--- src/rtl/vx_pkg.sv ---
// Shared types for the vector execute stage: opcodes, branch conditions, FSM states and flag indices.
package vx_pkg;

    typedef enum logic [2:0] {
        OP_ADD = 3'b000,
        OP_SUB = 3'b001,
        OP_AND = 3'b010,
        OP_OR  = 3'b011,
        OP_XOR = 3'b100,
        OP_SHL = 3'b101,
        OP_SHR = 3'b110,
        OP_MUL = 3'b111
    } op_e;

    typedef enum logic [2:0] {
        BR_NONE   = 3'b000,
        BR_ALWAYS = 3'b001,
        BR_EQ     = 3'b010,
        BR_NE     = 3'b011,
        BR_LT     = 3'b100,
        BR_GE     = 3'b101,
        BR_RSV6   = 3'b110,
        BR_RSV7   = 3'b111
    } cond_e;

    typedef enum logic {
        ST_IDLE = 1'b0,
        ST_BUSY = 1'b1
    } state_e;

    localparam int unsigned FLAG_N = 0;
    localparam int unsigned FLAG_Z = 1;

    function automatic logic eval_branch(cond_e c, logic [1:0] nz);
        logic taken;
        taken = 1'b0;
        case (c)
            BR_ALWAYS: taken = 1'b1;
            BR_EQ:     taken = nz[FLAG_Z];
            BR_NE:     taken = !nz[FLAG_Z];
            BR_LT:     taken = nz[FLAG_N];
            BR_GE:     taken = !nz[FLAG_N];
            default:   taken = 1'b0;
        endcase
        return taken;
    endfunction

endpackage

--- src/rtl/vector_execute_unit_if.sv ---
// Operand/result handshake bundle of the vector execute stage; master drives operations, slave is the unit.
interface vector_execute_unit_if #(
    parameter int unsigned REG_SIZE = 8,
    parameter int unsigned LANES    = 4
);
    logic                             flush;
    logic                             in_valid;
    logic                             in_ready;
    logic [2:0]                       exec_op;
    logic [LANES-1:0]                 lane_en;
    logic                             overwrite_flags;
    logic [2:0]                       br_cond;
    logic [LANES-1:0][REG_SIZE-1:0]   vect1;
    logic [LANES-1:0][REG_SIZE-1:0]   vect2;
    logic                             out_valid;
    logic                             out_ready;
    logic [LANES-1:0][REG_SIZE-1:0]   vect_out;
    logic                             branch_taken;
    logic [1:0]                       flags_nz;

    modport master (
        output flush, in_valid, exec_op, lane_en, overwrite_flags, br_cond, vect1, vect2, out_ready,
        input  in_ready, out_valid, vect_out, branch_taken, flags_nz
    );

    modport slave (
        input  flush, in_valid, exec_op, lane_en, overwrite_flags, br_cond, vect1, vect2, out_ready,
        output in_ready, out_valid, vect_out, branch_taken, flags_nz
    );
endinterface

--- src/rtl/vx_lane.sv ---
// One vector lane: combinational ALU plus a serial shift-add multiplier datapath.
// VX_SATURATE_EN: unsigned saturating ADD/SUB instead of wrap-around.
module vx_lane
    import vx_pkg::*;
#(
    parameter int unsigned REG_SIZE = 8
) (
    input  logic                clk,
    input  logic                reset,
    input  logic                start_i,
    input  logic                step_i,
    input  op_e                 op_i,
    input  logic [REG_SIZE-1:0] a_i,
    input  logic [REG_SIZE-1:0] b_i,
    output logic [REG_SIZE-1:0] result_o,
    output logic                neg_o,
    output logic                zero_o
);
    localparam int unsigned SHW = $clog2(REG_SIZE);

    logic [REG_SIZE-1:0] acc_q, acc_d, mcand_q, mcand_d, mplier_q, mplier_d;
    logic [REG_SIZE-1:0] acc_step;
`ifdef VX_SATURATE_EN
    logic [REG_SIZE:0]   sum_ext;
`endif

    always_comb begin
        acc_step = acc_q + (mplier_q[0] ? mcand_q : '0);
        acc_d    = acc_q;
        mcand_d  = mcand_q;
        mplier_d = mplier_q;
        if (start_i) begin
            acc_d    = '0;
            mcand_d  = a_i;
            mplier_d = b_i;
        end else if (step_i) begin
            acc_d    = acc_step;
            mcand_d  = mcand_q << 1;
            mplier_d = mplier_q >> 1;
        end
    end

    always_ff @(posedge clk or posedge reset) begin
        if (reset) begin
            acc_q    <= '0;
            mcand_q  <= '0;
            mplier_q <= '0;
        end else begin
            acc_q    <= acc_d;
            mcand_q  <= mcand_d;
            mplier_q <= mplier_d;
        end
    end

    // MUL result is the accumulator after the current step, so the final iteration feeds the slot directly
    always_comb begin
        result_o = '0;
`ifdef VX_SATURATE_EN
        sum_ext  = {1'b0, a_i} + {1'b0, b_i};
`endif
        case (op_i)
`ifdef VX_SATURATE_EN
            OP_ADD:  result_o = sum_ext[REG_SIZE] ? '1 : sum_ext[REG_SIZE-1:0];
            OP_SUB:  result_o = (a_i < b_i) ? '0 : a_i - b_i;
`else
            OP_ADD:  result_o = a_i + b_i;
            OP_SUB:  result_o = a_i - b_i;
`endif
            OP_AND:  result_o = a_i & b_i;
            OP_OR:   result_o = a_i | b_i;
            OP_XOR:  result_o = a_i ^ b_i;
            OP_SHL:  result_o = a_i << b_i[SHW-1:0];
            OP_SHR:  result_o = a_i >> b_i[SHW-1:0];
            OP_MUL:  result_o = acc_step;
            default: result_o = '0;
        endcase
        neg_o  = result_o[REG_SIZE-1];
        zero_o = (result_o == '0);
    end

endmodule

--- src/rtl/vector_execute_unit.sv ---
// Vector execute stage: lane ALUs, multi-cycle MUL FSM, single output slot, N/Z flags, branch resolve.
// VX_SATURATE_EN selects saturating ADD/SUB inside the lanes.
module vector_execute_unit
    import vx_pkg::*;
#(
    parameter int unsigned REG_SIZE = 8,
    parameter int unsigned LANES    = 4
) (
    input  logic                   clk,
    input  logic                   reset,
    vector_execute_unit_if.slave   vx
);
    localparam int unsigned CNTW = $clog2(REG_SIZE);
    localparam logic [CNTW-1:0] LAST = CNTW'(REG_SIZE - 1);

    state_e                         state_q, state_d;
    logic [CNTW-1:0]                cnt_q, cnt_d;
    op_e                            op_q, op_d, op_sel;
    logic [LANES-1:0]               en_q, en_d, en_sel;
    logic                           ovf_q, ovf_d, ovf_sel;
    logic                           brt_q, brt_d, br_now, br_sel;
    logic                           out_valid_q, out_valid_d;
    logic [LANES-1:0][REG_SIZE-1:0] vect_out_q, vect_out_d;
    logic                           branch_q, branch_d;
    logic [1:0]                     flags_q, flags_d;

    logic                           busy, in_ready, accept, is_mul, mul_start, mul_done, load;
    logic [LANES-1:0][REG_SIZE-1:0] lane_res, res_masked;
    logic [LANES-1:0]               lane_neg, lane_zero;
    logic                           n_unit, z_unit;

    for (genvar g = 0; g < LANES; g++) begin : g_lane
        vx_lane #(.REG_SIZE(REG_SIZE)) u_lane (
            .clk      (clk),
            .reset    (reset),
            .start_i  (mul_start),
            .step_i   (busy),
            .op_i     (op_sel),
            .a_i      (vx.vect1[g]),
            .b_i      (vx.vect2[g]),
            .result_o (lane_res[g]),
            .neg_o    (lane_neg[g]),
            .zero_o   (lane_zero[g])
        );
    end

    // While BUSY the lanes and slot see the captured MUL context, not the live inputs
    always_comb begin
        busy      = (state_q == ST_BUSY);
        in_ready  = (state_q == ST_IDLE) && (!out_valid_q || vx.out_ready) && !vx.flush;
        accept    = vx.in_valid && in_ready;
        is_mul    = (op_e'(vx.exec_op) == OP_MUL);
        mul_start = accept && is_mul;
        mul_done  = busy && (cnt_q == LAST) && !vx.flush;
        load      = (accept && !is_mul) || mul_done;
        op_sel    = busy ? op_q : op_e'(vx.exec_op);
        en_sel    = busy ? en_q : vx.lane_en;
        ovf_sel   = busy ? ovf_q : vx.overwrite_flags;
        br_now    = eval_branch(cond_e'(vx.br_cond), flags_q);
        br_sel    = busy ? brt_q : br_now;

        for (int unsigned i = 0; i < LANES; i++) begin
            res_masked[i] = en_sel[i] ? lane_res[i] : '0;
        end
        n_unit = |(lane_neg & en_sel);
        z_unit = &(lane_zero | ~en_sel);

        state_d = state_q;
        cnt_d   = cnt_q;
        op_d    = op_q;
        en_d    = en_q;
        ovf_d   = ovf_q;
        brt_d   = brt_q;
        case (state_q)
            ST_IDLE: begin
                cnt_d = '0;
                if (mul_start) begin
                    state_d = ST_BUSY;
                    op_d    = OP_MUL;
                    en_d    = vx.lane_en;
                    ovf_d   = vx.overwrite_flags;
                    brt_d   = br_now;
                end
            end
            ST_BUSY: begin
                cnt_d = cnt_q + 1'b1;
                if (vx.flush || (cnt_q == LAST)) state_d = ST_IDLE;
            end
            default: state_d = ST_IDLE;
        endcase

        out_valid_d = out_valid_q;
        vect_out_d  = vect_out_q;
        branch_d    = branch_q;
        flags_d     = flags_q;
        if (out_valid_q && vx.out_ready) out_valid_d = 1'b0;
        if (load) begin
            out_valid_d = 1'b1;
            vect_out_d  = res_masked;
            branch_d    = br_sel;
            if (ovf_sel) begin
                flags_d[FLAG_N] = n_unit;
                flags_d[FLAG_Z] = z_unit;
            end
        end
        if (vx.flush) out_valid_d = 1'b0;
    end

    always_ff @(posedge clk or posedge reset) begin
        if (reset) begin
            state_q     <= ST_IDLE;
            cnt_q       <= '0;
            op_q        <= OP_ADD;
            en_q        <= '0;
            ovf_q       <= 1'b0;
            brt_q       <= 1'b0;
            out_valid_q <= 1'b0;
            vect_out_q  <= '0;
            branch_q    <= 1'b0;
            flags_q     <= '0;
        end else begin
            state_q     <= state_d;
            cnt_q       <= cnt_d;
            op_q        <= op_d;
            en_q        <= en_d;
            ovf_q       <= ovf_d;
            brt_q       <= brt_d;
            out_valid_q <= out_valid_d;
            vect_out_q  <= vect_out_d;
            branch_q    <= branch_d;
            flags_q     <= flags_d;
        end
    end

    assign vx.in_ready     = in_ready;
    assign vx.out_valid    = out_valid_q;
    assign vx.vect_out     = vect_out_q;
    assign vx.branch_taken = branch_q;
    assign vx.flags_nz     = flags_q;

endmodule

--- src/flat_wrapper.sv ---
// flat-port wrapper written by rule: the top's interface ports become plain ports
module vector_execute_unit_flat import vx_pkg::*;
#(
    parameter int unsigned REG_SIZE = 8,
    parameter int unsigned LANES    = 4
)
  (clk, reset, vx_flush, vx_in_valid, vx_exec_op, vx_lane_en, vx_overwrite_flags, vx_br_cond, vx_vect1, vx_vect2, vx_out_ready, vx_in_ready, vx_out_valid, vx_vect_out, vx_branch_taken, vx_flags_nz);
  vector_execute_unit_if #(.REG_SIZE(REG_SIZE), .LANES(LANES)) vx_i ();
  input  logic clk;
  input  logic reset;
  input wire logic [$bits(vx_i.flush)-1:0] vx_flush;
  input wire logic [$bits(vx_i.in_valid)-1:0] vx_in_valid;
  input wire logic [$bits(vx_i.exec_op)-1:0] vx_exec_op;
  input wire logic [$bits(vx_i.lane_en)-1:0] vx_lane_en;
  input wire logic [$bits(vx_i.overwrite_flags)-1:0] vx_overwrite_flags;
  input wire logic [$bits(vx_i.br_cond)-1:0] vx_br_cond;
  input wire logic [$bits(vx_i.vect1)-1:0] vx_vect1;
  input wire logic [$bits(vx_i.vect2)-1:0] vx_vect2;
  input wire logic [$bits(vx_i.out_ready)-1:0] vx_out_ready;
  output wire logic [$bits(vx_i.in_ready)-1:0] vx_in_ready;
  output wire logic [$bits(vx_i.out_valid)-1:0] vx_out_valid;
  output wire logic [$bits(vx_i.vect_out)-1:0] vx_vect_out;
  output wire logic [$bits(vx_i.branch_taken)-1:0] vx_branch_taken;
  output wire logic [$bits(vx_i.flags_nz)-1:0] vx_flags_nz;
  assign vx_i.flush = vx_flush;
  assign vx_i.in_valid = vx_in_valid;
  assign vx_i.exec_op = vx_exec_op;
  assign vx_i.lane_en = vx_lane_en;
  assign vx_i.overwrite_flags = vx_overwrite_flags;
  assign vx_i.br_cond = vx_br_cond;
  assign vx_i.vect1 = vx_vect1;
  assign vx_i.vect2 = vx_vect2;
  assign vx_i.out_ready = vx_out_ready;
  assign vx_in_ready = vx_i.in_ready;
  assign vx_out_valid = vx_i.out_valid;
  assign vx_vect_out = vx_i.vect_out;
  assign vx_branch_taken = vx_i.branch_taken;
  assign vx_flags_nz = vx_i.flags_nz;
  vector_execute_unit #(.REG_SIZE(REG_SIZE), .LANES(LANES)) u_core (.clk(clk), .reset(reset), .vx(vx_i));
endmodule
--- config.mk ---
export PLATFORM = asap7
export DESIGN_NAME = vector_execute_unit_flat
export DESIGN_NICKNAME = d
export VERILOG_FILES = /design/src/rtl/vx_pkg.sv /design/src/rtl/vector_execute_unit_if.sv /design/src/rtl/vx_lane.sv /design/src/rtl/vector_execute_unit.sv /design/src/flat_wrapper.sv
export SDC_FILE = /design/constraint.sdc
export NUM_CORES = 1
export LEC_CHECK = 0
export BUFFER_PORTS_ARGS = -buffer_cell BUFx4_ASAP7_75t_R
export CORE_ASPECT_RATIO = 1.75
export CORE_MARGIN = 1.5
export CORE_UTILIZATION = 53
export CORNER = TC
export DETAILED_ROUTE_END_ITERATION = 8
export PLACE_DENSITY = 0.75
export SETUP_SLACK_MARGIN = 5.0
export SYNTH_ARGS = -nofsm -noshare
export SYNTH_HDL_FRONTEND = slang
export SYNTH_SLANG_ARGS = --single-unit
export TNS_END_PERCENT = 100
--- constraint.sdc ---
# times in ps, capacitances in fF
create_clock -name clk -period 770 [get_ports clk]
set_input_delay 192.5 -clock clk [delete_from_list [all_inputs] [get_ports clk]]
set_output_delay 192.5 -clock clk [all_outputs]
set_load 5 [all_outputs]
* After elaboration in Yosys (flattened, before gate mapping) *
Cells that the tools add are included.

word-level totals
  word-level logic and storage cells = 151
  output and inout port bits = 37
  bits in read-only memories = 0
  latch bits = 0
  register bits = 143
  memories = 0
  bits of input ports = 80
  bits in writable memories = 0

operators by class
  multiplexer cells = 48
  shift operators = 8
  reductions and logical operators = 27
  bitwise operators = 16
  eq/ne operators = 14
  order comparisons = 0
  divide/modulo/power cells = 0
  add/sub/neg operators = 13
  multiply operators = 0

operators by type and width
  kind                  number
  $mux W8               32
  $pmux W8 S8           4
  $add A8 B8 Y8         8
  $and A8 B8 Y8         4
  $logic_not A8 Y1      4
  $or A8 B8 Y8          4
  $shl A8 B3 Y8         4
  $shr A8 B3 Y8         4
  $sub A8 B8 Y8         4
  $xor A8 B8 Y8         4
  $eq A3 B3 Y1 const B  8
  $eq A3 B2 Y1 const B  4
  $logic_and A1 B1 Y1   8
  $mux W1               7
  $eq A3 B1 Y1 const B  2
  $pmux W3 S2           1
  $logic_not A1 Y1      5
  $pmux W1 S5           1
  $and A4 B4 Y4         1
  $mux W4               1
  $not A4 Y4            1
  $or A4 B4 Y4          1
  $reduce_and A2 Y1     2
  $reduce_and A4 Y1     1
  9 further kinds       11

* Longest topological paths before layout *
Gate-level depths: netlist (run 1).

  depth after elaboration = 9
  gate-level depth with buffers = 16
  mapped depth without buffers = 16

* Cells and area by module *
A second synthesis (run 1) with hierarchy kept.

unflattened totals
  cells, all modules = 1,924
  area total of the unflattened synthesis = 236.225 sq um

by module, submodules not included
  module                                 cells each  area an instance (sq um)  seq. area each (sq um)  times used
  vx_lane (u_core.g_lane[2].u_lane ...)  433         52.444                    9.098                   2
  vx_lane (u_core.g_lane[1].u_lane)      440         51.059                    9.098                   1
  vx_lane (u_core.g_lane[0].u_lane)      382         46.394                    9.098                   1
  vector_execute_unit                    236         33.884                    17.817                  1

* Worst setup path after synthesis (run 1) *
OpenSTA, ideal clock, no wires.

  path type = input port to flip-flop
  start point = in vx_vect2[8]
  end point = reg u_core.flags_q[1] (netlist: u_core.vx.flags_nz[1])
  cell stages on the path = 15
  arrival time = 607.9 ps
  path buffers = 2
  library setup time = 21.9 ps
  slack = 140.2 ps
  required time = 748.1 ps
  cells stage by stage = BUFx3 -> INVx1 -> BUFx2 -> AO21x1 -> XNOR2x2 -> FAx1 -> XOR2x2 -> XNOR2x2 -> OA222x2 -> AND3x1 -> AND3x1 -> AND4x1 -> AO31x2 -> AND4x1 -> AO32x2

between the ends
  cells in the longest elaborated chain, start to end = 5
  elaborated cells between the ends (all ways) = 11
  classes of those cells = add/sub (2); shift (2); mux (1); bitwise (4); reduce/logical (2)

ends and longest elaborated chain
  element                                      line                        source
  start: declaration                           flat_wrapper.sv:18          input wire logic [$bits(vx_i.vect2)-1:0] vx_vect2;
  $sub A8 B8 Y8, or another cell as far along  vx_lane.sv:67               OP_SUB: result_o = a_i - b_i;
  $pmux W8 S8 *                                vx_lane.sv:61               case (op_i)
  $logic_not A8 Y1 *                           vx_lane.sv:78               zero_o = (result_o == '0);
  $or A4 B4 Y4 *                               vector_execute_unit.sv:66   z_unit = &(lane_zero | ~en_sel);
  $reduce_and A4 Y1 *                          vector_execute_unit.sv:66
  end signal: assignment                       vector_execute_unit.sv:131  flags_q <= flags_d;
  end: declaration                             vector_execute_unit.sv:25   logic [1:0] flags_q, flags_d;

Every way passes the cells marked *; elsewhere a longest branch is shown, timed or not.
A chain may end at the register's enable or synchronous reset.

* Final worst setup path (run 1) *
  start point = reg u_core.g_lane[0].u_lane.mplier_q[0]
  end point = reg u_core.flags_q[1] (netlist: u_core.vx.flags_nz[1])

between the ends
  cells in the longest elaborated chain, start to end = 6

ends and longest elaborated chain
  element                   line                       source
  start: declaration        vx_lane.sv:21              logic [REG_SIZE-1:0] acc_q, acc_d, mcand_q, mcand_d, mplier_q, mplier_d;
  start signal: assignment  vx_lane.sv:51              mplier_q <= mplier_d;
  $mux W8                   vx_lane.sv:28              acc_step = acc_q + (mplier_q[0] ? mcand_q : '0);
  $add A8 B8 Y8             vx_lane.sv:28
  $pmux W8 S8               vx_lane.sv:61
  $logic_not A8 Y1          vx_lane.sv:78
  $or A4 B4 Y4              vector_execute_unit.sv:66
  $reduce_and A4 Y1         vector_execute_unit.sv:66

Every way passes these cells.

==> metrics, run 1 <==
status finished clean; clk_skew 11.67 ps; Max IR drop VDD 2.313 mV; switching part of the total 39.50%; Req. time, crit path 830 ps; register area share after synthesis 25.28%; core area 401.5 µm²; Netlist cell types 51; Leak Pwr 178.7 nW; prevailing post-synth register cell DFFASRHQNx1; Layout area overhead 10.59%; Worst Path Max Fanout 14; Die Span Y 29.61 µm; Post-Syn Area 214.4 µm²; Placed Area 229.1 µm²; ys async rst share 100.0%; Critical Path Source Type register; Cells after Synth 1732; vias in the first global route 16030; die area 539.0 µm²; PwrDens 4710 nW/µm²; Warnings, synthesis 1; chip width 18.20 µm; main combinational cell family by area after synthesis compound AO/OA/AOI/OAI gates; syn avg cell area 0.1238 µm²; vias per inst 8.621; design area 237.1 µm²; Starting DRT DRC Count 474; Final HPWL DP 4.574 mm; #FFs+latches synth 143; Routed WL 6.100 mm; Fin Setup TNS 0 ps; Vias 18050; post-synthesis compound-gate area fraction 32.58%; footprint of the multi-input gates 142.0 µm²; Worst Tran Pin Value 257.7 ps; htree depth 4; PortBufs 116; clock-pin slew on the worst setup and hold paths 14 ps; site row count 98; Worst Path Arrival 689 ps; largest net degree at the start of global routing 79; Congestion Overflow GR 0; sequential cell fraction of total power 30.5%; crit-path cells OR4x1, MAJx2, AND2x2, INVx1, FAx1, AO21x1, OA211x2, OA21x2, OA21x2, XNOR2x2, OA211x2, AND3x1, AND5x1, AO21x1, AND4x1, AO32x2; routability congestion estimate 0.6228; post-synthesis simple-gate area fraction 23.86%; Tot Pwr 1.117 mW; clk buf depth 2; Final Hold Vio Count 0; Post-DRT Antenna Nets 0; max-cap violations 0; DRC errors left 0; Final Cycle Share 81.63%; clock insertion delay at the later pin of the skew report 88 ps; initial core utilization 53.41%; Post-CTS Setup Bufs 0; clock sink count 143; share of cells above drive strength 1 34.46%; first-pass GRT wire length 9.008 mm; Max-slew headroom 19.48%; Clk pwr share 25.9%; Root Buffer BUFx8; RSZ-0062 raised after global routing false; TritonCTS Buffers 17; Worst setup EP type register; post-CTS sizing 0; combinational share of power 43.6%; Storage cell area 54.21 µm²; crit path max-delay cell type DFFASRHQNx1; CTS Hold Buffers Added 0; Final Slew Violations 0; FILL cells 2187; ant diodes 0; achievable frequency 1591 MHz; Routed WL per cell 2.913 µm; Final setup viols 0; switching power 0.4411 mW; Hold Crit Class reg2reg; Adder-Cell Fraction of Synth Area 1.754%; xor/xnor share of the synthesized area 8.030%; IO Pins 117; TritonCTS clock tree built; Internal Pwr Total 0.6755 mW; Final nets 1977; Tmin final 628.5 ps; GR Util All Layers 13.43%; Max stage delay on crit path 106 ps; Setup CP Type reg2reg; drt pass-1 iters 4
-- worst max-delay path, delay by kind of cell (launching register included) --
| family | cells | cell delay [ps] |
|---|---|---|
| AO/OA/AOI/OAI | 7 | 200 |
| AND/OR/NAND/NOR | 5 | 183 |
| flip-flops | 1 | 106 |
| adder cells (fa/ha/maj) | 2 | 68 |
| XOR/XNOR | 1 | 33 |
| buffers and inverters | 1 | 15 |
-- registers in the layout, summed over array words and instances (netlist names) --
register,flops
u_core.vx.branch_taken,1
u_core.vx.vect_out,32
u_core.vx.out_valid,1
u_core.op_q,1
u_core.ovf_q,1
u_core.en_q,4
u_core.cnt_q,3
u_core.g_lane.u_lane.mcand_q,32
u_core.g_lane.u_lane.acc_q,32
u_core.g_lane.u_lane.mplier_q,32
u_core.busy,1
u_core.brt_q,1
u_core.vx.flags_nz,2
-- cell families (layout without fill, tap and decap cells) --
family / after synthesis / in the layout
and+or+nand+nor: 562 / 562
other: 1 / 143
AOI/OAI and AO/OA: 591 / 591
DFF: 143 / 143
adders and majority gates: 22 / 22
xor gates and xnor gates: 107 / 107
buffers and inverters: 306 / 330
-- path summary, 6_finish.rpt --
path	start	to	slack (ps)	depth (start not counted)
worst max-delay path	u_core.g_lane[0].u_lane.mplier_q[0]	u_core.vx.flags_nz[1]	141	16
worst min-delay path	u_core.brt_q	u_core.brt_q	55	1
worst max register to register	u_core.g_lane[0].u_lane.mplier_q[0]	u_core.vx.flags_nz[1]	141	16
worst min register to register	u_core.brt_q	u_core.brt_q	55	1
max in group asynchronous	reset	u_core.g_lane[1].u_lane.acc_q[7]	493	3
min in group asynchronous	reset	u_core.vx.vect_out[3]	138	2
-- Yosys cell counts, types with 73 or more instances --
library cell	number	area, µm²
AND2x2	99	8.661
AO21x1	155	13.56
AO221x1	73	10.64
BUFx2	130	9.477
DFFASRHQNx1	143	54.21
INVx1	161	7.042
NAND2x1	85	7.436
NOR2x1	93	8.136
OA211x2	75	8.748
OA21x2	86	8.777
OR3x1	86	7.523
XNOR2x2	90	14.43
-- power groups by stage --
stage | Clock, mW | Sequential (mW) | Combinational [mW]
6_report | 0.289 | 0.341 | 0.487
5_1_grt | 0.298 | 0.346 | 0.504
4_1_cts | 0.291 | 0.340 | 0.484
3_5_place_dp | 0 | 0.344 | 0.482
3_3_place_gp | 0 | 0.343 | 0.478
2_1_floorplan | 0 | 0.321 | 0.422
-- stage by stage --
stage | hold WS, ps | cells | setup WS [ps] | util, %
global route | 57.03 | 2094 | 127.1 | 59.06
CTS | 56.01 | 2094 | 138.3 | 59.06
floorplan | 52.59 | 1874 | 140.2 | -
global placement | 55.33 | 2062 | 95.80 | 57.07
detailed placement | 56.39 | 2062 | 89.70 | 57.07
finish | 55.50 | 2094 | 141.5 | 59.06
-- area by class of cell --
cell class	count	share of cell area (%)
Timing Repair Buffer	136	5.804
Multi-Input combinational cell	1282	59.89
Clock inverter	13	0.9592
Clock buffer	19	2.410
Tap cell	196	2.410
Tie cell	143	2.638
Inverter	162	3.025
Sequential cell	143	22.86
-- cells in the final DEF, fill, tap and decap left out, drive strengths merged, types with 2 or more instances in the layout --
| cell type | count |
|---|---|
| AND2 | 100 |
| AND3 | 53 |
| AND4 | 24 |
| AND5 | 6 |
| AO21 | 155 |
| AO211 | 2 |
| AO22 | 11 |
| AO221 | 73 |
| AO31 | 7 |
| AO32 | 14 |
| AOI21 | 29 |
| AOI211 | 9 |
| AOI22 | 6 |
| AOI221 | 5 |
| BUF | 155 |
| CKINVDC | 4 |
| DFFASRHQN | 143 |
| FA | 12 |
| INV | 171 |
| MAJ | 10 |
| NAND2 | 85 |
| NAND3 | 3 |
| NOR2 | 94 |
| NOR3 | 3 |
| OA21 | 86 |
| OA211 | 75 |
| OA22 | 17 |
| OA222 | 2 |
| OA31 | 2 |
| OA33 | 6 |
| OAI21 | 54 |
| OAI22 | 35 |
| OR2 | 66 |
| OR3 | 86 |
| OR4 | 28 |
| OR5 | 14 |
| TIEHI | 143 |
| XNOR2 | 94 |
| XOR2 | 13 |
-- layer usage --
| layer | share of wire, % | wire length [µm] | global-route usage [%] | vias up |
|---|---|---|---|---|
| M1 | - | - | - | 6321 |
| M2 | 28 | 1685 | 25.31 | 9950 |
| M3 | 55 | 3359 | 31.01 | 1526 |
| M4 | 11 | 676 | 2.797 | 249 |
| M5 | 5.9 | 362 | 5.416 | 4 |
| M6 | 0.033 | 2 | 0 | 2 |
| M7 | 0.20 | 12 | 0.2396 | - |
No activity file was read; power rests on OpenSTA's default activity.
==> run 2: changes to the inputs <==
--- a/config.mk
+++ b/config.mk
@@ -11,7 +11,7 @@
 export CORE_UTILIZATION = 53
 export CORNER = TC
 export DETAILED_ROUTE_END_ITERATION = 8
-export PLACE_DENSITY = 0.75
+export PLACE_DENSITY = 0.78
 export SETUP_SLACK_MARGIN = 5.0
 export SYNTH_ARGS = -nofsm -noshare
 export SYNTH_HDL_FRONTEND = slang
==> constraint.sdc (replaced) <==
# times in ps, capacitances in fF
create_clock -name clk -period 576 [get_ports clk]
set_input_delay 144 -clock clk [delete_from_list [all_inputs] [get_ports clk]]
set_output_delay 144 -clock clk [all_outputs]
set_load 5 [all_outputs]
==> run 2 against run 1 <==
Net effect: total power is 36% higher; wire length rose by 1.7%; clock power rose by 30%; cell count increased by 4.6%; combinational power is 43% higher; utilization grew 2.2 points.
==> metrics, run 2 (synthesized netlist as in run 1, its figures left out) <==
status finished clean (unchanged); clk buf depth 2 (unchanged); commonest non-fill, non-tap cell in the layout INVx1 (unchanged); hold path depth 1 (unchanged); Hold Crit Class reg2reg (unchanged); Clk pwr share 24.7% (was 25.9%); Congestion Overflow GR 0 (unchanged); Worst Tran Pin Value 278.4 ps (was 257.7 ps); Vias 18380 (was 18050); DRC errors left 0 (unchanged); Routed WL 6.205 mm (was 6.100 mm); switching power 0.5923 mW (was 0.4411 mW); M3 routed WL 3.534 mm (was 3.359 mm); post-CTS sizing 0 (unchanged); R2R Setup Slk 9 ps (was 141 ps); routability congestion estimate 0.6362 (was 0.6228); Final Cycle Share 98.38% (was 81.63%); vias per inst 8.395 (was 8.621); Internal Pwr Total 0.9261 mW (was 0.6755 mW); Final HPWL DP 4.819 mm (was 4.574 mm); M2 WL 1.679 mm (was 1.685 mm); PortBufs 116 (unchanged); Worst setup EP type register (unchanged); clock-pin slew on the worst setup and hold paths 15 ps (was 14 ps); vias in the first global route 16730 (was 16030); Leak Pwr 192.5 nW (was 178.7 nW); clk_skew 12.64 ps (was 11.67 ps); Hold Path Sink u_core.op_q[0] (was u_core.brt_q); Tmin final 566.6 ps (was 628.5 ps); reg2reg start u_core.g_lane[2].u_lane.mplier_q[0] (was u_core.g_lane[0].u_lane.mplier_q[0]); drt pass-1 iters 6 (was 4); Critical Path Source Type register (unchanged); TritonCTS Buffers 17 (unchanged); Worst Path Arrival 626 ps (was 689 ps); share of cells above drive strength 1 37.66% (was 34.46%); Die Span Y 29.61 µm (unchanged); Post-DRT Antenna Nets 0 (unchanged); RR Endpoint u_core.vx.flags_nz[1] (unchanged); TritonCTS clock tree built (unchanged); Layout area overhead 14.73% (was 10.59%); Fin Setup TNS 0 ps (unchanged); commonest non-fill, non-tap cells in the layout INVx1 (158), AO21x1 (155), DFFASRHQNx1 (143), TIEHIx1 (143), BUFx4 (116) (was INVx1 (159), AO21x1 (155), DFFASRHQNx1 (143), TIEHIx1 (143), BUFx4 (116)); Final nets 2073 (was 1977); chip width 18.20 µm (unchanged); initial core utilization 53.41% (unchanged); Root Buffer BUFx8 (unchanged); IO Pins 117 (unchanged); Final setup viols 0 (unchanged); Max-slew headroom 13.01% (was 19.48%); RSZ-0062 raised after global routing false (unchanged); core area 401.5 µm² (unchanged); Routed WL per cell 2.833 µm (was 2.913 µm); Setup CP Type reg2reg (unchanged); site row count 98 (unchanged); combinational share of power 45.8% (was 43.6%); htree depth 4 (unchanged); clock sink count 143 (unchanged); worst hold path startpoint u_core.op_q[0] (was u_core.brt_q); Worst Path Max Fanout 8 (was 14); sequential cell fraction of total power 29.4% (was 30.5%); Final Slew Violations 0 (unchanged); ant diodes 0 (unchanged); die area 539.0 µm² (unchanged); max-cap violations 0 (unchanged); first-pass GRT wire length 9.217 mm (was 9.008 mm); PwrDens 6173 nW/µm² (was 4710 nW/µm²); achievable frequency 1765 MHz (was 1591 MHz); worst slack, placed 4.516 ps (was 89.70 ps); largest net degree at the start of global routing 84 (was 79); M4 WL 646 µm (was 676 µm); Req. time, crit path 636 ps (was 830 ps); switching part of the total 39.00% (was 39.50%); Final Hold Vio Count 0 (unchanged); clock insertion delay at the later pin of the skew report 86 ps (was 88 ps); hold slack 56.10 ps (was 55.50 ps); GR Util All Layers 13.70% (was 13.43%); cell depth of the worst flop-to-flop path 13 (was 16); setup ws final 9.352 ps (was 141.5 ps); Max IR drop VDD 2.967 mV (was 2.313 mV); Starting DRT DRC Count 485 (was 474)
==> run 2: cell count changes in the layout (fill, tap and decap cells not counted), sizes merged <==
cell     before  now
BUF         155  252
CKINVDC       4    3
==> run 2: worst max path at each step <==
stage | from | end | slack [ps] | cells after the start
floorplan | vx_exec_op[1] | u_core.vx.flags_nz[1] | 4 | 15
global placement | vx_exec_op[1] | u_core.vx.flags_nz[1] | 8 | 13
detailed placement | vx_exec_op[2] | u_core.vx.flags_nz[1] | 5 | 14
CTS | u_core.g_lane[2].u_lane.mplier_q[0] | u_core.vx.flags_nz[1] | 19 | 13
global route | u_core.g_lane[2].u_lane.mplier_q[0] | u_core.vx.flags_nz[1] | 6 | 13
finish | u_core.g_lane[2].u_lane.mplier_q[0] | u_core.vx.flags_nz[1] | 9 | 13
==> run 2: layout make-up <==
type                    count  area (µm²)
fillers                  2119       155.5
multi-input cells        1282       142.0
flip-flops and latches    143       54.21
repair buffers            232       23.04
inverters                 162       7.188
tie cells                 143       6.255
clock buffers              20       5.730
well taps                 196       5.715
clock inverters            12       1.866
==> run 2: critical path, cell delays in order (launching register included) <==
cell and delay (ps):
DFFASRHQNx1 82, OR5x1 49, AND5x1 29, NAND2x1 23, FAx1 35, XOR2x2 44, XNOR2x2 38, AO222x2 43
OR4x1 46, AOI21x1 19, AND5x1 45, AO31x2 27, AND4x1 31, AO32x2 28
==> run 2: power groups by stage <==
stage | logic (mW) | clock network (mW) | registers (mW)
4_1_cts | 0.690 | 0.377 | 0.446
3_5_place_dp | 0.686 | 0 | 0.451
2_1_floorplan | 0.564 | 0 | 0.429
3_3_place_gp | 0.678 | 0 | 0.448
5_1_grt | 0.719 | 0.387 | 0.452
6_report | 0.696 | 0.375 | 0.447
==> run 2: what timing repair did <==
item | in CTS | in global routing
endpoints found under the setup margin | 0 | 1
hold buffers | 0 | 0
setup buffers | 0 | 1
==> run 2: routing by layer <==
metal | track usage, % | part of all wire (%)
M6 | 0 | 0.032
M7 | 0.1563 | 0.13
M4 | 2.138 | 10
M3 | 32.91 | 57
M2 | 25.43 | 27
M5 | 5.024 | 5.4
==> run 2: metrics by stage <==
step / utilization (%) / power [mW] / cell area (µm²) / cells
2_1_floorplan: - / 0.9938 / 220.9 / 1874
3_3_place_gp: 59.36 / 1.126 / 238.3 / 2157
3_5_place_dp: 59.36 / 1.137 / 238.3 / 2157
4_1_cts: 61.25 / 1.513 / 245.9 / 2189
5_1_grt: 61.28 / 1.558 / 246.0 / 2190
6_report: 61.28 / 1.519 / 246.0 / 2190
